[src/rtl/alu_op_scheduler_pkg.sv]
`default_nettype none
// +----------------------------------------------------------------------------+
// | alu_op_scheduler_pkg                                                       |
// | Shared op-codes, FSM state encoding and compare-vector bit positions.      |
// | Revision: 1.0                                                              |
// +----------------------------------------------------------------------------+
package alu_op_scheduler_pkg;

  localparam logic [1:0] OP_ADD = 2'b00;
  localparam logic [1:0] OP_SUB = 2'b01;
  localparam logic [1:0] OP_CMP = 2'b10;
  localparam logic [1:0] OP_AND = 2'b11;

  // Compare vector is {A>B, A==B, A<B}
  localparam int CMP_GT_BIT = 2;
  localparam int CMP_EQ_BIT = 1;
  localparam int CMP_LT_BIT = 0;

  typedef enum logic [1:0] {
    ST_IDLE = 2'd0,
    ST_EXEC = 2'd1,
    ST_RESP = 2'd2
  } state_t;

endpackage
`default_nettype wire

[src/rtl/alu_op_scheduler_alu.sv]
`default_nettype none
// +----------------------------------------------------------------------------+
// | alu_op_scheduler_alu                                                       |
// | Combinational alu_final datapath: add/sub with carry/borrow, compare, and. |
// | Revision: 1.0                                                              |
// +----------------------------------------------------------------------------+
module alu_op_scheduler_alu
  import alu_op_scheduler_pkg::*;
#(
  parameter int DATA_W = 4
) (
  input  logic [1:0]        s,
  input  logic [DATA_W-1:0] a,
  input  logic [DATA_W-1:0] b,
  output logic [DATA_W-1:0] result,
  output logic              flag,
  output logic [2:0]        cmp
);

  logic [DATA_W:0] w_sum;

  assign w_sum = {1'b0, a} + {1'b0, b};

  always_comb begin
    result = '0;
    flag   = 1'b0;
    cmp    = '0;
    case (s)
      OP_ADD: begin
        result = w_sum[DATA_W-1:0];
        flag   = w_sum[DATA_W];
      end
      OP_SUB: begin
        result = a - b;
        flag   = (a < b);
      end
      OP_CMP: begin
        cmp[CMP_GT_BIT] = (a > b);
        cmp[CMP_EQ_BIT] = (a == b);
        cmp[CMP_LT_BIT] = (a < b);
      end
      default: result = a & b;
    endcase
  end

endmodule
`default_nettype wire

[src/rtl/alu_op_scheduler.sv]
`default_nettype none
// +----------------------------------------------------------------------------+
// | alu_op_scheduler                                                           |
// | Two-port arbiter sharing one ALU; IDLE->EXEC->RESP with registered reply.  |
// | Option: ALU_SCHED_FIXED_PRIO_EN gives port 0 strict priority.              |
// | Revision: 1.0                                                              |
// +----------------------------------------------------------------------------+
module alu_op_scheduler
  import alu_op_scheduler_pkg::*;
#(
  parameter int DATA_W = 4,
  parameter int ID_W   = 1
) (
  input  logic              clk,
  input  logic              rst,
  input  logic              req0_valid,
  output logic              req0_ready,
  input  logic [1:0]        req0_op,
  input  logic [DATA_W-1:0] req0_a,
  input  logic [DATA_W-1:0] req0_b,
  input  logic              req1_valid,
  output logic              req1_ready,
  input  logic [1:0]        req1_op,
  input  logic [DATA_W-1:0] req1_a,
  input  logic [DATA_W-1:0] req1_b,
  output logic              rsp_valid,
  input  logic              rsp_ready,
  output logic [ID_W-1:0]   rsp_id,
  output logic [DATA_W-1:0] rsp_result,
  output logic              rsp_flag,
  output logic [2:0]        rsp_cmp
);

  state_t            r_state;
  state_t            w_next_state;
  logic [1:0]        r_op;
  logic [DATA_W-1:0] r_a;
  logic [DATA_W-1:0] r_b;
  logic [ID_W-1:0]   r_id;
  logic              w_grant0;
  logic              w_grant1;
  logic [DATA_W-1:0] w_alu_result;
  logic              w_alu_flag;
  logic [2:0]        w_alu_cmp;

`ifdef ALU_SCHED_FIXED_PRIO_EN
  assign w_grant0 = req0_valid;
  assign w_grant1 = req1_valid & ~req0_valid;
`else
  // Pointer holds the last contention winner; the other port wins next contention
  logic r_rr_ptr;
  assign w_grant0 = req0_valid & (~req1_valid | r_rr_ptr);
  assign w_grant1 = req1_valid & (~req0_valid | ~r_rr_ptr);
`endif

  always_ff @(posedge clk) begin
    if (rst) r_state <= ST_IDLE;
    else     r_state <= w_next_state;
  end

  always_comb begin
    w_next_state = r_state;
    req0_ready   = 1'b0;
    req1_ready   = 1'b0;
    rsp_valid    = 1'b0;
    case (r_state)
      ST_IDLE: begin
        req0_ready = w_grant0;
        req1_ready = w_grant1;
        if (w_grant0 | w_grant1) w_next_state = ST_EXEC;
      end
      ST_EXEC: w_next_state = ST_RESP;
      ST_RESP: begin
        rsp_valid = 1'b1;
        if (rsp_ready) w_next_state = ST_IDLE;
      end
      default: w_next_state = ST_IDLE;
    endcase
  end

  always_ff @(posedge clk) begin
    if (rst) begin
      r_op       <= OP_ADD;
      r_a        <= '0;
      r_b        <= '0;
      r_id       <= '0;
      rsp_id     <= '0;
      rsp_result <= '0;
      rsp_flag   <= 1'b0;
      rsp_cmp    <= '0;
`ifndef ALU_SCHED_FIXED_PRIO_EN
      r_rr_ptr   <= 1'b1;
`endif
    end else begin
      if (r_state == ST_IDLE && (w_grant0 | w_grant1)) begin
        if (w_grant1) begin
          r_op <= req1_op;
          r_a  <= req1_a;
          r_b  <= req1_b;
        end else begin
          r_op <= req0_op;
          r_a  <= req0_a;
          r_b  <= req0_b;
        end
        r_id <= ID_W'(w_grant1);
`ifndef ALU_SCHED_FIXED_PRIO_EN
        if (req0_valid && req1_valid) r_rr_ptr <= w_grant1;
`endif
      end
      // Response fields only change here, so they stay frozen through RESP
      if (r_state == ST_EXEC) begin
        rsp_id     <= r_id;
        rsp_result <= w_alu_result;
        rsp_flag   <= w_alu_flag;
        rsp_cmp    <= w_alu_cmp;
      end
    end
  end

  alu_op_scheduler_alu #(
    .DATA_W (DATA_W)
  ) u_alu_final (
    .s      (r_op),
    .a      (r_a),
    .b      (r_b),
    .result (w_alu_result),
    .flag   (w_alu_flag),
    .cmp    (w_alu_cmp)
  );

endmodule
`default_nettype wire
[config.mk]
export PLATFORM = asap7
export DESIGN_NAME = alu_op_scheduler
export DESIGN_NICKNAME = d
export VERILOG_FILES = /design/src/rtl/alu_op_scheduler_pkg.sv /design/src/rtl/alu_op_scheduler_alu.sv /design/src/rtl/alu_op_scheduler.sv
export SDC_FILE = /design/constraint.sdc
export NUM_CORES = 1
export LEC_CHECK = 0
export BUFFER_PORTS_ARGS = -buffer_cell BUFx2_ASAP7_75t_R
export CORE_MARGIN = 1
export CORE_UTILIZATION = 30
export CORNER = WC
export DETAILED_ROUTE_END_ITERATION = 10
export GPL_TIMING_DRIVEN = 0
export HOLD_SLACK_MARGIN = 12.0
export PLACE_DENSITY = 0.51
export SETUP_SLACK_MARGIN = 50.0
export SLEW_MARGIN = 40
export SYNTH_ARGS = -nofsm -noshare
export SYNTH_HDL_FRONTEND = slang
export SYNTH_SLANG_ARGS = --single-unit
[constraint.sdc]
# times in ps, capacitances in fF
create_clock -name clk -period 1215 [get_ports clk]
set_input_delay 121.5 -clock clk [delete_from_list [all_inputs] [get_ports clk]]
set_output_delay 121.5 -clock clk [all_outputs]
set_load 0.5 [all_outputs]
==> metrics, run 1 <==
clock skew 7.259 ps; clock-pin slew on the worst setup and hold paths 66 ps; # diodes 0; max incr delay on CP 86 ps; post-route ant nets 0; worst rel slew slack 0.5166; DRC 0; routed wl M3 182 um; xor/xnor cell area share of the yosys netlist 0.05573; critical path type reg -> reg; Post-Route WL 423 um; Power Total 55.49 uW; placed insts 297; die area 116.8 um^2; via count of the first global-routing pass 1,566; first-pass GRT wire length 689 um; Top Ports 37; largest family of logic cells by synthesized area compound AO/OA/AOI/OAI gates; Fmax achieved 1913 MHz; Adder-Cell Fraction of Synth Area 0.04008; Post-Synthesis Cells 197; vias 1,666; Placer Congestion 0.5303; Critical Path RT 1302 ps; top sig layer M5; H-tree Lvls 1; min cycle time layout 522.7 ps; syn avg cell area 0.1182 um^2; distinct cell type count after synthesis 32; Setup TNS 0 ps; drt pass-1 iters 2; CP Max Fanout 8; post-synth top area share 0.2880; CP Cell Sequence BUFx2 -> INVx1 -> FAx1 -> XOR2x1 -> OA211x2 -> OA21x2 -> OR3x1 -> OA211x2 -> BUFx6f; register area share after synthesis 0.2880; Max Cap Viol 0; Clock Latency Late Sink 75 ps; Layout fillers 407; CTS buffer count 3; Slew Limit Fails 0; final std cells w/o fill 301; Die Width 10.81 um; total grt overflow 0; Simple-Gate Fraction of Synth Area 0.2367; Startpoint Class register; post-DP HPWL 341 um; Worst Min Path Start rst; Post-CTS Setup Bufs 0; crit-path leading delay family compound AO/OA/AOI/OAI gates; die height 10.81 um; flops & latches, synth 23; Final Hold Fails 0; Compound-Gate Fraction of Synth Area 0.2492; area grow syn2layout 21.10%; CORE AREA 75.58 um^2; status finished clean; post-synth top area cell DFFHQNx1; CP arrival 610 ps; cts repair resizes 0; Rows 32; Wirelength per Cell 1.405 um; worst setup margin 692.3 ps; P per Cell Area 1968 nW/um^2; Max stage delay cell, worst path DFFHQNx1; synth warn 1; hold buffer count at cts 0; vias per cell 5.535; R2R Path Start r_b[1]; M4 WL post-DR 44 um; Tcrit/Tclk final 0.4302; Worst IR Drop VDD 0.3446 mV; Crit path top cell by count OA211x2; largest net degree at the start of global routing 14; Leakage Power 0.3331 uW; top post-synthesis cells by area DFFHQNx1 (29%), OA211x2 (8.0%), AND2x2 (7.9%); DP Area 27.77 um^2; share of cells above drive strength 1 0.5063; RSZ-0062 raised after global routing no; Final Instance Area 28.20 um^2; Synth Net Count 224; Clock Sinks 23; TritonCTS clock tree done; global-route usage over all layers 0.04668; pre-CTS WS 691.7 ps; Root Driver BUFx2; M2 wire length 187 um; CP startpoint r_b[1]; Setup violations, final 0; Port Buffers 36; Slew @ Worst Pin 154.7 ps; Clock Path Buffers 2; Nets 265; starting density of the core 0.3081; DRT iter0 DRCs 36; worst path buffer plus inverter count 3; HP Class in -> reg; critical path capture point type register; mapped cell area 23.28 um^2
-- final cells by class --
class                           instances  area [um^2]  area share
Buffer                                 24        1.983     0.07032
Tap cell                               64        1.866     0.06618
Timing Repair Buffer                   36        2.624     0.09307
Clock buffer                            4       0.4228     0.01499
Multi-Input combinational cell        126        13.54      0.4804
Inverter                               24        1.050     0.03723
Sequential cell                        23        6.707      0.2378
-- cells in the final DEF (no fill, tap or decap), drive strengths merged, types with 4 or more instances in the layout --
| cell | instances |
|---|---|
| BUF | 64 |
| MAJ | 4 |
| INV | 24 |
| NAND2 | 19 |
| XOR2 | 4 |
| OR3 | 9 |
| AO21 | 14 |
| OA211 | 16 |
| DFFHQN | 23 |
| XNOR2 | 4 |
| AND2 | 21 |
-- metrics by stage --
| step | util | hold slack [ps] |
|---|---|---|
| after detailed placement | 0.3675 | 86.10 |
| after global routing | 0.3731 | 53.77 |
| final | 0.3731 | 61.03 |
| after floorplan | - | 81.78 |
| after CTS | 0.3731 | 58.65 |
| after global placement | 0.3675 | 86.03 |
-- synthesized netlist by cell type, drive strengths merged --
| library cell | number |
|---|---|
| BUF | 24 |
| OAI22 | 2 |
| INV | 24 |
| AND5 | 1 |
| OR2 | 2 |
| AOI21 | 3 |
| NOR2 | 3 |
| NAND2 | 19 |
| DFFHQN | 23 |
| AO32 | 1 |
| MAJ | 4 |
| AO21 | 14 |
| OR4 | 2 |
| OA21 | 3 |
| OA22 | 1 |
| OA31 | 1 |
| AO221 | 1 |
| AND4 | 2 |
| OAI21 | 3 |
| OA211 | 16 |
| XNOR2 | 4 |
| AOI211 | 2 |
| AO22 | 2 |
| OR3 | 9 |
| AND2 | 21 |
| FA | 2 |
| XOR2 | 4 |
| AND3 | 3 |
| OA222 | 1 |
-- worst paths after layout --
path	cells after the start	slack [ps]	end
hold / removal	2	61	r_state[1]
setup / recovery	9	692	rsp_result[2]
setup reg to reg	9	692	rsp_result[2]
hold reg to reg	1	87	rsp_result[1]
-- metal layers --
metal / vias to the layer above / global-route usage
M1: 724 / -
M2: 855 / 0.1043
M3: 76 / 0.08488
M4: 11 / 0.02602
M5: 0 / 0.01407
M6: 0 / 0
M7: - / 0
-- logic make-up (layout without fill, tap and decap cells) --
group | count (synthesis) | count (layout)
AO/OA/AOI/OAI | 50 | 50
XOR/XNOR | 8 | 8
adder cells (fa/ha/maj) | 6 | 6
buffers and inverters | 48 | 88
flip-flops | 23 | 23
AND/OR/NAND/NOR | 62 | 62
-- sequential cells by signal, summed over array words and instances, names as in the netlist, 2 cells and up --
signal,flops
r_state,2
r_op,2
rsp_result,4
r_a,4
rsp_cmp,3
r_b,4
-- power by group --
part	internal (uW)	total [uW]	switching, uW
Sequential	20.2	21.7	1.40
Clock	4.72	10.5	5.73
Combinational	12.6	23.3	10.5
Note: power is estimated with default switching activity, not from simulation.
==> run 2, diff against run 1 <==
==> constraint.sdc (replaced) <==
# times in ps, capacitances in fF
create_clock -name clk -period 530 [get_ports clk]
set_input_delay 53 -clock clk [delete_from_list [all_inputs] [get_ports clk]]
set_output_delay 53 -clock clk [all_outputs]
set_load 0.5 [all_outputs]
==> metrics, run 2 (synthesis results as in run 1) <==
Reg2Reg Depth 8; Fmax achieved 2171 MHz; Leakage Power 0.3373 uW; Top Ports 37; Final Hold Fails 0; critical path type reg -> reg; # diodes 0; Placer Congestion 0.5435; min cycle time layout 460.6 ps; share of cells above drive strength 1 0.5207; drt pass-1 iters 2; die height 10.81 um; Setup TNS 0 ps; Clock Sinks 23; DRT iter0 DRCs 42; Slew @ Worst Pin 110.3 ps; post-route ant nets 0; HP Class in -> reg; Worst Min Path Start rst; worst rel slew slack 0.6555; reg-to-reg setup timing slack 69 ps; worst setup margin 69.39 ps; Worst Hold End rsp_result[1]; Wirelength per Cell 1.431 um; final std cells w/o fill 306; Critical Path RT 618 ps; hold depth 3; Port Buffers 36; total grt overflow 0; Hold Slack 19.13 ps; critical path capture point type register; largest net degree at the start of global routing 13; area grow syn2layout 22.29%; placed insts 297; Worst IR Drop VDD 0.8727 mV; Post-Route WL 438 um; global-route usage over all layers 0.04970; Startpoint Class register; CP Max Fanout 6; Tcrit/Tclk final 0.8691; CTS buffer count 3; commonest non-fill, non-tap cell in the layout BUFx2; Die Width 10.81 um; RSZ-0062 raised after global routing no; commonest non-fill, non-tap cells in the layout BUFx2 (64), INVx1 (23), DFFHQNx1 (23); Clock Path Buffers 2; FF-to-FF End rsp_result[2]; post-DP HPWL 345.3 um; die area 116.8 um^2; clock-pin slew on the worst setup and hold paths 67 ps; via count of the first global-routing pass 1,596; biggest registers after layout r_a (4), r_b (4), rsp_result (4); Nets 270; DRC 0; Max Cap Viol 0; vias per cell 5.585; clock skew 8.202 ps; P per Cell Area 4323 nW/um^2; post-layout util 0.3767; CORE AREA 75.58 um^2; CP arrival 549 ps; Setup violations, final 0; vias 1,709; first-pass GRT wire length 730 um; Rows 32; Slew Limit Fails 0; pre-CTS WS 30.45 ps; status finished clean; Clock Latency Late Sink 75 ps; starting density of the core 0.3081; R2R Path Start r_a[0]; Root Driver BUFx2; H-tree Lvls 1; TritonCTS clock tree done
run 2: cell count changes in the layout (fill, tap and decap cells not counted):
cell and delta:
BUFx2 +5, BUFx10 -1, BUFx3 +1, INVx1 -1, INVx3 +1
run 2: area by class of cell:
class / instances / area [um^2]
fillers: 398 / 47.11
flip-flops and latches: 23 / 6.707
plain buffers: 24 / 1.997
inverters: 24 / 1.079
multi-input cells: 126 / 13.54
repair buffers: 41 / 2.989
well taps: 64 / 1.866
clock buffers: 4 / 0.2916
run 2: worst max-delay path, cell delays in order (launching register included):
cell and delay [ps]:
DFFHQNx1 115, AND2x2 51, FAx1 62, XOR2x1 29
OA211x2 53, OA21x2 38, OR3x1 43, OA211x2 55
BUFx6f 27
run 2: power by group:
group	internal (uW)	switching, uW
Sequential	46.4	2.88
Combinational	29.8	24.7
Clock	6.01	13.0
Total	82.2	40.6
run 2: worst max path at each step:
| stage | endpoint | startpoint | slack [ps] |
|---|---|---|---|
| 3_3_place_gp | rsp_result[2] | r_b[0] | 32 |
| 4_1_cts | rsp_result[2] | r_b[1] | 51 |
| 2_1_floorplan | rsp_result[2] | r_b[0] | 48 |
| 3_5_place_dp | rsp_result[2] | r_b[0] | 30 |
| 6_report | rsp_result[2] | r_a[0] | 69 |
| 5_1_grt | rsp_result[2] | r_a[0] | 50 |
run 2: stage by stage:
| step | power, uW | cell area, um^2 |
|---|---|---|
| 6_report | 123.1 | 28.47 |
| 2_1_floorplan | 95.77 | 23.30 |
| 3_3_place_gp | 104.9 | 27.79 |
| 3_5_place_dp | 105.0 | 27.79 |
| 4_1_cts | 123.5 | 28.37 |
| 5_1_grt | 128.3 | 28.47 |
run 2: layer usage:
metal / track usage / vias to the layer above / routed length, um
M1: - / 734 / -
M2: 0.1182 / 892 / 194
M3: 0.08844 / 69 / 193
M4: 0.02317 / 14 / 41
M5: 0.01407 / 0 / 9
M6: 0 / 0 / 0
M7: 0 / - / 0
run 2: what timing repair did:
action                                  in CTS  in global routing
pin swaps                                    1                  2
setup buffers                                2                  1
endpoints found under the setup margin       1                  1
hold endpoints to repair                     3                  0
hold buffers                                 2                  0
resized for setup                            0                  2
